[src/rtl/vector_register_file_if.sv]
// Handshake-free register-file port bundle: decode/writeback drive it (master), the file serves it (slave).
// Read data is registered inside the file; nothing here carries backpressure.
interface vector_register_file_if #(
  parameter int WIDTH = 8,
  parameter int LANES = 4,
  parameter int DEPTH = 8
);
  localparam int ADDR_W = $clog2(DEPTH);

  logic                          clr;
  logic                          we;
  logic                          wmode;
  logic [ADDR_W-1:0]             waddr;
  logic [LANES-1:0]              wmask;
  logic [LANES-1:0][WIDTH-1:0]   wdata;
  logic                          ren_a;
  logic [ADDR_W-1:0]             raddr_a;
  logic [LANES-1:0][WIDTH-1:0]   rdata_a;
  logic                          ren_b;
  logic [ADDR_W-1:0]             raddr_b;
  logic [LANES-1:0][WIDTH-1:0]   rdata_b;

  modport master (
    output clr, we, wmode, waddr, wmask, wdata,
    output ren_a, raddr_a, ren_b, raddr_b,
    input  rdata_a, rdata_b
  );

  modport slave (
    input  clr, we, wmode, waddr, wmask, wdata,
    input  ren_a, raddr_a, ren_b, raddr_b,
    output rdata_a, rdata_b
  );
endinterface

[src/rtl/vector_register_file.sv]
// Vector register file: DEPTH x LANES x WIDTH, masked/broadcast write, two write-first registered read ports.
// Write and read latency 1 cycle; always ready, no backpressure.
module vector_register_file #(
  parameter int WIDTH = 8,
  parameter int LANES = 4,
  parameter int DEPTH = 8
) (
  input logic                    clk,
  input logic                    rst,
  vector_register_file_if.slave  rf
);
  typedef logic [LANES-1:0][WIDTH-1:0] vec_t;

  vec_t mem_q [DEPTH];
  vec_t mem_d [DEPTH];
  vec_t rdata_a_q, rdata_a_d;
  vec_t rdata_b_q, rdata_b_d;
  vec_t wr_vec;

  always_comb begin
    wr_vec    = '0;
    mem_d     = mem_q;
    rdata_a_d = rdata_a_q;
    rdata_b_d = rdata_b_q;

    for (int i = 0; i < LANES; i++) begin
      wr_vec[i] = rf.wmode ? rf.wdata[0] : rf.wdata[i];
    end

    if (rf.clr) begin
      for (int r = 0; r < DEPTH; r++) begin
        mem_d[r] = '0;
      end
    end else if (rf.we) begin
      for (int i = 0; i < LANES; i++) begin
        if (rf.wmask[i]) begin
          mem_d[rf.waddr][i] = wr_vec[i];
        end
      end
    end

    // Reading the next-state array gives write-first forwarding and zero-on-clear for free.
    if (rf.ren_a) begin
      rdata_a_d = mem_d[rf.raddr_a];
    end
    if (rf.ren_b) begin
      rdata_b_d = mem_d[rf.raddr_b];
    end
  end

  always_ff @(posedge clk or posedge rst) begin
    if (rst) begin
      for (int r = 0; r < DEPTH; r++) begin
        mem_q[r] <= '0;
      end
      rdata_a_q <= '0;
      rdata_b_q <= '0;
    end else begin
      for (int r = 0; r < DEPTH; r++) begin
        mem_q[r] <= mem_d[r];
      end
      rdata_a_q <= rdata_a_d;
      rdata_b_q <= rdata_b_d;
    end
  end

  assign rf.rdata_a = rdata_a_q;
  assign rf.rdata_b = rdata_b_q;
endmodule
[src/flat_wrapper.sv]
// flat-port wrapper written by rule: the top's interface ports become plain ports
module vector_register_file_flat 
#(
  parameter int WIDTH = 8,
  parameter int LANES = 4,
  parameter int DEPTH = 8
)
  (clk, rst, rf_clr, rf_we, rf_wmode, rf_waddr, rf_wmask, rf_wdata, rf_ren_a, rf_raddr_a, rf_ren_b, rf_raddr_b, rf_rdata_a, rf_rdata_b);
  vector_register_file_if #(.WIDTH(WIDTH), .LANES(LANES), .DEPTH(DEPTH)) rf_i ();
  input logic clk;
  input logic rst;
  input wire logic [$bits(rf_i.clr)-1:0] rf_clr;
  input wire logic [$bits(rf_i.we)-1:0] rf_we;
  input wire logic [$bits(rf_i.wmode)-1:0] rf_wmode;
  input wire logic [$bits(rf_i.waddr)-1:0] rf_waddr;
  input wire logic [$bits(rf_i.wmask)-1:0] rf_wmask;
  input wire logic [$bits(rf_i.wdata)-1:0] rf_wdata;
  input wire logic [$bits(rf_i.ren_a)-1:0] rf_ren_a;
  input wire logic [$bits(rf_i.raddr_a)-1:0] rf_raddr_a;
  input wire logic [$bits(rf_i.ren_b)-1:0] rf_ren_b;
  input wire logic [$bits(rf_i.raddr_b)-1:0] rf_raddr_b;
  output wire logic [$bits(rf_i.rdata_a)-1:0] rf_rdata_a;
  output wire logic [$bits(rf_i.rdata_b)-1:0] rf_rdata_b;
  assign rf_i.clr = rf_clr;
  assign rf_i.we = rf_we;
  assign rf_i.wmode = rf_wmode;
  assign rf_i.waddr = rf_waddr;
  assign rf_i.wmask = rf_wmask;
  assign rf_i.wdata = rf_wdata;
  assign rf_i.ren_a = rf_ren_a;
  assign rf_i.raddr_a = rf_raddr_a;
  assign rf_i.ren_b = rf_ren_b;
  assign rf_i.raddr_b = rf_raddr_b;
  assign rf_rdata_a = rf_i.rdata_a;
  assign rf_rdata_b = rf_i.rdata_b;
  vector_register_file #(.WIDTH(WIDTH), .LANES(LANES), .DEPTH(DEPTH)) u_core (.clk(clk), .rst(rst), .rf(rf_i));
endmodule
[config.mk]
export PLATFORM = ihp-sg13g2
export DESIGN_NAME = vector_register_file_flat
export DESIGN_NICKNAME = d
export VERILOG_FILES = /design/src/rtl/vector_register_file_if.sv /design/src/rtl/vector_register_file.sv /design/src/flat_wrapper.sv
export SDC_FILE = /design/constraint.sdc
export NUM_CORES = 1
export LEC_CHECK = 0
export BUFFER_PORTS_ARGS = -buffer_cell sg13g2_buf_4
export CAP_MARGIN = 20
export CORE_AREA = 20 20 270 273
export DETAILED_ROUTE_END_ITERATION = 7
export DIE_AREA = 0 0 290 293
export MAX_ROUTING_LAYER = Metal4
export PLACE_DENSITY = 0.86
export SYNTH_ARGS = -nofsm -noshare
export SYNTH_HDL_FRONTEND = slang
export SYNTH_SLANG_ARGS = --single-unit
[constraint.sdc]
create_clock -name clk -period 7.4 [get_ports clk]
set_input_delay 0 -clock clk [delete_from_list [all_inputs] [get_ports clk]]
set_output_delay 0 -clock clk [all_outputs]
set_load 0.01 [all_outputs]
[Word level (Yosys, flattened, before mapping)]
Index checks and enable logic that the tools add are counted.
Storage, ports and cells
  flip-flop bits (word level): 320
  bits of input ports: 52
  output and inout port bits: 64
  logic and storage cells: 81
Operators by class
  magnitude comparators: 4
  multiplexer cells: 33
  bitwise logic cells: 3
  reductions and logical operators: 1
Operators by type and width (count)
  two-way mux 256 bit: 12
  bitwise mux 256 bit: 4
  demux 32 bit (select 3 bit): 4
  binary-select mux 32 bit (select 3 bit): 2
  two-way mux 32 bit: 5
  two-way mux 8 bit: 4
  two-way mux 24 bit: 1
  two-way mux 16 bit: 1
  greater-or-equal comparator 4 bit, second input constant: 3
  NOT 3 -> 4 bit: 3
  < comparator 4 x 1 -> 1 bit, second input constant: 1
  logical AND 1 bit: 1

[Logic depth before layout (Yosys ltp)]
Gate-level depths: netlist (run 1).
  depth after elaboration: 24
  gate-level depth with buffers: 11
  gate-level depth less buffers: 6

[Worst setup path before layout (run 1)]
No wires, ideal clock.
  path type: in2reg
  start point: input port rf_waddr[1]
  end point: register u_core.rdata_a_q, in the netlist u_core.rf.rdata_a[16]
  setup time: 0.122 ns
  arrival time: 1.005 ns
  data required time: 7.278 ns
  setup slack: 6.272 ns
  stages: 10
  path buffers: 4
  path through: buf_8 buf_16 or2_1 buf_8 nor2_1 buf_4 mux2_1 a221oi_1 a221oi_1 mux2_1
Between the ends
  longest elaborated chain between the ends: 21
RTL lines
  start, declared: line flat_wrapper.sv:15  | input wire logic [$bits(rf_i.waddr)-1:0] rf_waddr;
  NOT 3 -> 4 bit (implied by the code) *: line vector_register_file.sv:37  | mem_d[rf.waddr][i] = wr_vec[i];
  demux 32 bit (select 3 bit): line vector_register_file.sv:37
  bitwise mux 256 bit: line vector_register_file.sv:37
  two-way mux 256 bit: line vector_register_file.sv:36  | if (rf.wmask[i]) begin
  two-way mux 256 bit: line vector_register_file.sv:34  | end else if (rf.we) begin
  two-way mux 256 bit: line vector_register_file.sv:30  | if (rf.clr) begin
  bitwise mux 256 bit: line vector_register_file.sv:37
  two-way mux 256 bit: line vector_register_file.sv:36
  [4 not listed]
  two-way mux 256 bit: line vector_register_file.sv:34
  two-way mux 256 bit: line vector_register_file.sv:30
  bitwise mux 256 bit: line vector_register_file.sv:37
  two-way mux 256 bit *: line vector_register_file.sv:36
  two-way mux 256 bit *: line vector_register_file.sv:34
  two-way mux 256 bit *: line vector_register_file.sv:30
  binary-select mux 32 bit (select 3 bit) *: line vector_register_file.sv:44  | rdata_a_d = mem_d[rf.raddr_a];
  two-way mux 32 bit (implied by the code) * (2 in series): line vector_register_file.sv:44
  end signal, assigned: line vector_register_file.sv:62  | rdata_a_q <= rdata_a_d;
  end, declared: line vector_register_file.sv:16  | vec_t rdata_a_q, rdata_a_d;
Mark *: on every way between the ends. The rest lies on a longest branch, timed or not. The select of a mux whose other input is x is not followed.
A chain may end at the register's enable or synchronous reset.

[Worst setup path in the final report (run 1)]
  start point: input port rf_waddr[2]
  end point: register u_core.rdata_b_q, in the netlist u_core.rf.rdata_b[16]
Between the ends
  longest elaborated chain between the ends: 21
RTL lines
  NOT 3 -> 4 bit (implied by the code) *: line vector_register_file.sv:37
  demux 32 bit (select 3 bit): line vector_register_file.sv:37
  bitwise mux 256 bit: line vector_register_file.sv:37
  two-way mux 256 bit: line vector_register_file.sv:36
  two-way mux 256 bit: line vector_register_file.sv:34
  two-way mux 256 bit: line vector_register_file.sv:30
  bitwise mux 256 bit: line vector_register_file.sv:37
  two-way mux 256 bit: line vector_register_file.sv:36
  [4 not listed]
  two-way mux 256 bit: line vector_register_file.sv:34
  two-way mux 256 bit: line vector_register_file.sv:30
  bitwise mux 256 bit: line vector_register_file.sv:37
  two-way mux 256 bit *: line vector_register_file.sv:36
  two-way mux 256 bit *: line vector_register_file.sv:34
  two-way mux 256 bit *: line vector_register_file.sv:30
  binary-select mux 32 bit (select 3 bit) *: line vector_register_file.sv:47  | rdata_b_d = mem_d[rf.raddr_b];
  two-way mux 32 bit (implied by the code) * (2 in series): line vector_register_file.sv:47
  end signal, assigned: line vector_register_file.sv:63  | rdata_b_q <= rdata_b_d;
  end, declared: line vector_register_file.sv:17  | vec_t rdata_b_q, rdata_b_d;
Marks and branches as above.

==> results of run 1 <==
## state kept, by name, indices dropped and copies added (netlist names)
| register | count |
|---|---|
| u_core.mem_q | 256 |
| u_core.rf.rdata_a | 32 |
| u_core.rf.rdata_b | 32 |
## final cells by class
cell class / instances / area, um^2
clock buffer: 49 / 2030
fill: 2925 / 21600
inverter: 85 / 466
multi-input combinational: 1675 / 18400
sequential: 320 / 15700
timing repair buffer: 428 / 4010
## kinds of logic (layout without fill, tap and decap cells)
kind of cell | after synthesis | count (layout)
AOI/OAI and AO/OA | 429 | 429
xor gates and xnor gates | 2 | 2
DFF | 320 | 320
buffers and inverters | 372 | 562
and+or+nand+nor | 1001 | 1001
muxes | 243 | 243
## synthesized netlist by cell type (all sizes together) (37+ instances only)
cell    instances
o21ai         139
nor3          123
nand2         219
or3            58
dfrbpq        320
buf           287
nand3         117
nand2b         37
mux2          233
nor2          202
a21oi         126
a221oi         99
a22oi          50
inv            85
and2          107
## power by group through the flow
stage	Sequential, mW	Combinational [mW]	Clock, mW
global route	2.44	0.460	1.43
CTS	2.44	0.421	1.37
global placement	2.45	0.406	0
detailed placement	2.46	0.415	0
finish	2.44	0.432	1.38
floorplan	2.49	0.277	0
## timing repair
item,CTS,global route
setup endpoints to repair,0,0
hold buffers,8,0
resized for setup,0,0
hold endpoints to repair,15,0
## worst min-delay path, stage by stage
cell and delay [ns]:
buf_4 0.07, mux2_1 0.14, nor2_1 0.06, nor3_1 0.04
## per-layer routing
metal	up-vias	wire [um]	share of wire (%)
Metal1	8920	-	-
Metal4	0	12000	12
Metal3	1720	41300	42
Metal2	9660	44100	45
Metal5	-	0	0
## metrics by stage
stage | hold slack (ns) | utilization, % | total power [mW] | worst slack [ns]
floorplan | 0.173 | - | 2.77 | 1.80
global placement | 0.197 | 61.8 | 2.86 | 5.41
detailed placement | 0.205 | 61.8 | 2.87 | 5.37
CTS | 0.000834 | 65.2 | 4.23 | 5.26
global route | 0.0115 | 65.2 | 4.33 | 5.10
finish | 0.0363 | 65.2 | 4.25 | 5.12
## final timing paths
kind	slack (ns)	to	cells past startpoint
min in group asynchronous	0.38	u_core.mem_q[107]	3
worst min-delay path	0.04	u_core.mem_q[244]	4
worst min register to register	0.29	u_core.rf.rdata_b[31]	2
worst max register to register	6.41	u_core.rf.rdata_b[23]	6
max in group asynchronous	5.40	u_core.mem_q[191]	9
worst max-delay path	5.12	u_core.rf.rdata_b[16]	11
==> run_results.csv, run 1 <==
group,metric,value,unit
critical_path,max_stage_delay,0.37,ns
cts,ctsLongestPathBuffers,3,
die,tap_cells,0,
power,power_frac_comb,10.2,%
placed_design,gp_congestion,0.689,
routing,via_per_inst,7.94,
finish,drive_gt1_share,9.82,%
routing,drt_iter0_markers,2302,
die,coreArea,0.0623,mm^2
placed_design,portBuffers,115,
synth,synth-compound-area-share,12.0,%
synth,synth_area,0.0383,mm^2
synth,yosys_warnings,1,
die,start_util,61.5,%
cts,insertion_delay,0.32,ns
outcome,outcome,"completed",
synth,avgSynthCellArea,16.2,um^2
placed_design,place_area,0.0385,mm^2
routing,drt-total-wl,97400,um
synth,synth_comb_area_leader,"simple AND/OR/NAND/NOR gates",
timing,final_hold_viol_count,0,
routing,wire_per_inst,38.1,um
synth,synthSimpleGateAreaFrac,23.9,%
critical_path,path_class,"in -> reg",
critical_path,worst-endpoint-required,7.59,ns
finish,final_cell_area,0.0406,mm^2
routing,num_vias,20300,
critical_path,crit_family,"buffers and inverters",
timing,worst_pin_slew,0.903,ns
synth,synth.top_cell.area_share,40.9,%
power,swShare,19.0,%
global_routing,gr-usage-metal4,2.16,%
timing,fmax,0.439,GHz
finish,fin_nets,2611,
placed_design,dp.cells,2500,
min_path,hold_class,"in -> reg",
synth,synth_flop_cell,"dfrbpq_1",
die,io_pins,116,
finish,fin_cells,2557,
cts,postCtsSetupBuffers,0,
cts,cts_buffers,49,
die,num_rows,66,
power,internal_power,3.44,mW
critical_path,path_buf_inv,5,
synth,ys_ff_latch,320,
global_routing,grt_use_metal3,21.6,%
synth,synth.area.mux_share,12.1,%
timing,finalCriticalPeriod,2.28,ns
critical_path,critPathArrivalTime,2.47,ns
timing,setup_violations,0,
routing,drtPass1Iterations,5,
critical_path,crit_start,"rf_waddr[2]",
die,dieWidth,290,um
cts,htree_levels,3,
cts,clock-sinks,320,
timing,slew_violations,0,
power,p_leak,1620,nW
synth,synth_xor_area_share,0.0758,%
power,powerDensity,105,mW/mm^2
cts,clk_pin_slew,0.03,ns
synth,synth_area_leader_cell,"dfrbpq_1",
synth,synth_fp_nets,2419,
global_routing,antenna_found_initial,0,
synth,synthTopCellsByArea,"dfrbpq_1 41%, mux2_1 10%, nand2_1 3.9%",
routing,ant_nets,0,
cts,cts_tree,"done",
global_routing,grt-ovfl-total,0,
timing,period_share,30.8,%
critical_path,r2r_start,"u_core.mem_q[215]",
global_routing,grt_pass1_wl,146000,um
synth,synth_cell_types,41,
finish,areaGrowthSynthToFinish,6.06,%
timing,final.setup_skew,0.0108,ns
critical_path,crit_top_cell,"buf_1",
critical_path,crit_path_cell_trace,"dlygate4sd3_1, buf_4, buf_1, or2_1, buf_1, nor2_1, buf_1, mux2_1, a221oi_1, a221oi_1, mux2_1",
cts,cts_root_buf,"buf_8",
global_routing,grt_max_degree,9,
synth,syn_inst,2367,
critical_path,cpMaxStageDelayCell,"dlygate4sd3_1",
timing,slew_headroom,64.0,%
timing,rsz0062_at_grt,"false",
global_routing,metal2_usage,36.7,%
timing,setup_tns,0,ns
critical_path,critPathLaunchType,"input pin",
die,fp.dieH,293,um
global_routing,top_usage_layer,"Metal2",
timing,drv_fanout,0,
synth,yosysSeqAreaShare,40.9,%
power,ir_drop,1.54,mV
finish,diodes,0,
global_routing,gr-usage-all-layers,20.3,%
critical_path,endpoint_kind,"flop",
routing,drc,0,
finish,final_cell_mix,"320 x dfrbpq_1, 305 x buf_1, 211 x mux2_1",
placed_design,hpwl,74900,um
finish,layout_commonest_cell,"dfrbpq_1",
power,clkPwrFrac,32.5,%
critical_path,crit_fanout,8,
power,switchingPower,0.807,mW
job,cap_violations,0,
power,pwr-share-seq,57.3,%
die,die_area,0.0850,mm^2
global_routing,grt_pass1_vias,19300,
min_path,hp-start,"rf_wdata[20]",
Note: power is estimated with default switching activity, not from simulation.
==> inputs of run 2 (changes only) <==
==> constraint.sdc (replaced) <==
create_clock -name clk -period 2.35 [get_ports clk]
set_input_delay 0 -clock clk [delete_from_list [all_inputs] [get_ports clk]]
set_output_delay 0 -clock clk [all_outputs]
set_load 0.01 [all_outputs]
==> run 2 against run 1 <==
Clock-buffer cell count unchanged. Die area unchanged. Critical endpoint is now u_core.rf.rdata_b[27]. Non-clock buffer count up 33. Sequential cell count unchanged. Clock skew down 0.0017 ns.
==> run_results.csv, run 2 (same netlist as run 1, synthesis figures left out) <==
group,metric,value,unit
outcome,outcome,"completed",
finish,areaGrowthSynthToFinish,6.85,%
cts,clock-sinks,320,
timing,setup_tns,0,ns
finish,fin_util,65.7,%
power,internal_power,10.9,mW
global_routing,gr-usage-all-layers,20.4,%
timing,fmax,0.503,GHz
cts,cts_root_buf,"buf_8",
timing,drv_fanout,0,
critical_path,crit_fanout,8,
global_routing,antenna_found_initial,0,
timing,period_share,84.6,%
timing,setup_violations,0,
timing,final_hold_viol_count,0,
placed_design,hpwl,75900,um
critical_path,path_class,"in -> reg",
routing,ant_nets,0,
cts,cts_tree,"done",
power,switchingPower,2.53,mW
timing,final.setup_skew,0.00912,ns
global_routing,grt_pass1_vias,19200,
critical_path,worst-endpoint-required,2.54,ns
timing,rsz0062_at_grt,"false",
power,power_frac_comb,10.3,%
cts,post_cts_resized,0,
finish,final_cell_mix,"320 x dfrbpq_1, 318 x buf_1, 211 x mux2_1",
global_routing,grt_pass1_wl,146000,um
die,fp.dieH,293,um
timing,worst_pin_slew,0.747,ns
die,io_pins,116,
cts,ctsLongestPathBuffers,3,
timing,slew_headroom,70.2,%
routing,route.metal4.wl,13500,um
die,num_rows,66,
die,dieWidth,290,um
global_routing,grt_max_degree,9,
finish,drive_gt1_share,10.5,%
routing,metal2_length,43700,um
routing,drt_iter0_markers,2300,
timing,finalCriticalPeriod,1.99,ns
placed_design,gp_congestion,0.701,
routing,highest_layer,"Metal4",
die,die_area,0.0850,mm^2
critical_path,critPathArrivalTime,2.18,ns
critical_path,max_stage_delay,0.36,ns
critical_path,crit_path_cell_trace,"dlygate4sd3_1, buf_4, buf_1, or2_1, buf_2, nor4_1, a21oi_1, a22oi_1, nor4_1, a21o_1, dlygate4sd3_1",
min_path,hold_class,"in -> reg",
power,p_leak,1590,nW
power,power,13.4,mW
die,tap_cells,0,
global_routing,grt-ovfl-total,0,
routing,wire_per_inst,37.8,um
finish,layout_commonest_cell,"dfrbpq_1",
routing,num_vias,20500,
cts,hold_buffers,8,
routing,drtPass1Iterations,5,
power,ir_drop,7.09,mV
finish,diodes,0,
critical_path,critPathLaunchType,"input pin",
critical_path,endpoint_kind,"flop",
power,pwr-share-seq,57.3,%
routing,drc,0,
cts,htree_levels,3,
finish,fin_nets,2644,
power,swShare,18.9,%
timing,slew_violations,0,
finish,largest_register_ffs,256,
routing,wl_metal3,40800,um
job,cap_violations,0,
placed_design,portBuffers,115,
finish,top_register,"u_core.mem_q",
power,clkPwrFrac,32.5,%
finish,n_fill_cell,2976,
die,coreArea,0.0623,mm^2
cts,cts_buffers,49,
power,powerDensity,327,mW/mm^2
critical_path,cpMaxStageDelayCell,"dlygate4sd3_1",
cts,clk_pin_slew,0.03,ns
routing,drt-total-wl,98000,um
die,start_util,61.5,%
routing,via_per_inst,7.90,
cts,insertion_delay,0.32,ns
critical_path,crit_family,"buffers and inverters",
critical_path,path_buf_inv,5,
cts,postCtsSetupBuffers,0,
-- run 2: cell count changes in the layout (fill, tap and decap cells not counted) --
cell   delta
buf_1    +13
buf_2    +18
buf_4     +1
buf_8     +1
inv_1     -1
inv_4     +1
-- run 2: power groups by stage --
stage	Clock (mW)	Combinational, mW	Sequential [mW]
floorplan	0	0.872	7.74
CTS	4.32	1.35	7.67
detailed placement	0	1.33	7.73
global placement	0	1.30	7.73
global route	4.51	1.47	7.68
finish	4.35	1.38	7.67
-- run 2: per-stage QoR --
step / setup slack [ns] / std cells / hold WS (ns) / instance area (um^2)
floorplan: 0.750 / 2367 / 0.173 / 38300
global placement: 0.635 / 2533 / 0.241 / 38800
detailed placement: 0.591 / 2533 / 0.240 / 38800
CTS: 0.478 / 2590 / 0.00521 / 40900
global route: 0.351 / 2590 / 0.00745 / 40900
finish: 0.362 / 2590 / 0.0314 / 40900
-- run 2: worst reg2reg max path: cells and delay by family, from the launching register on --
family                 cells  stage delay (ns)
AOI/OAI and AO/OA          4             0.46
buffers and inverters      1             0.36
and+or+nand+nor            1             0.21
DFF                        1             0.17
-- run 2: metal layers --
| metal | up-vias | global-route usage [%] |
|---|---|---|
| Metal4 | 0 | 2.29 |
| Metal5 | - | - |
| Metal2 | 9625 | 37.2 |
| Metal1 | 8995 | - |
| Metal3 | 1842 | 21.5 |
-- run 2: cell type report --
| class | count | area (um^2) | area share [%] |
|---|---|---|---|
| Multi-Input combinational cell | 1675 | 18400 | 45.1 |
| Sequential cell | 320 | 15700 | 38.3 |
| Timing Repair Buffer | 461 | 4310 | 10.5 |
| Clock buffer | 49 | 2030 | 4.95 |
| Inverter | 85 | 472 | 1.15 |
-- run 2: final timing paths --
kind                                             from                    end  slack (ns)  cells after the start
worst min register to register  u_core.rf.rdata_b[25]  u_core.rf.rdata_b[25]        0.29                      2
min in group asynchronous                         rst      u_core.mem_q[110]        0.06                      3
worst max-delay path                    rf_raddr_b[0]  u_core.rf.rdata_b[27]        0.36                     11
worst max register to register       u_core.mem_q[27]  u_core.rf.rdata_b[27]        1.03                      6
worst min-delay path                      rf_wdata[7]      u_core.mem_q[231]        0.03                      3
max in group asynchronous                         rst      u_core.mem_q[152]        1.42                      6
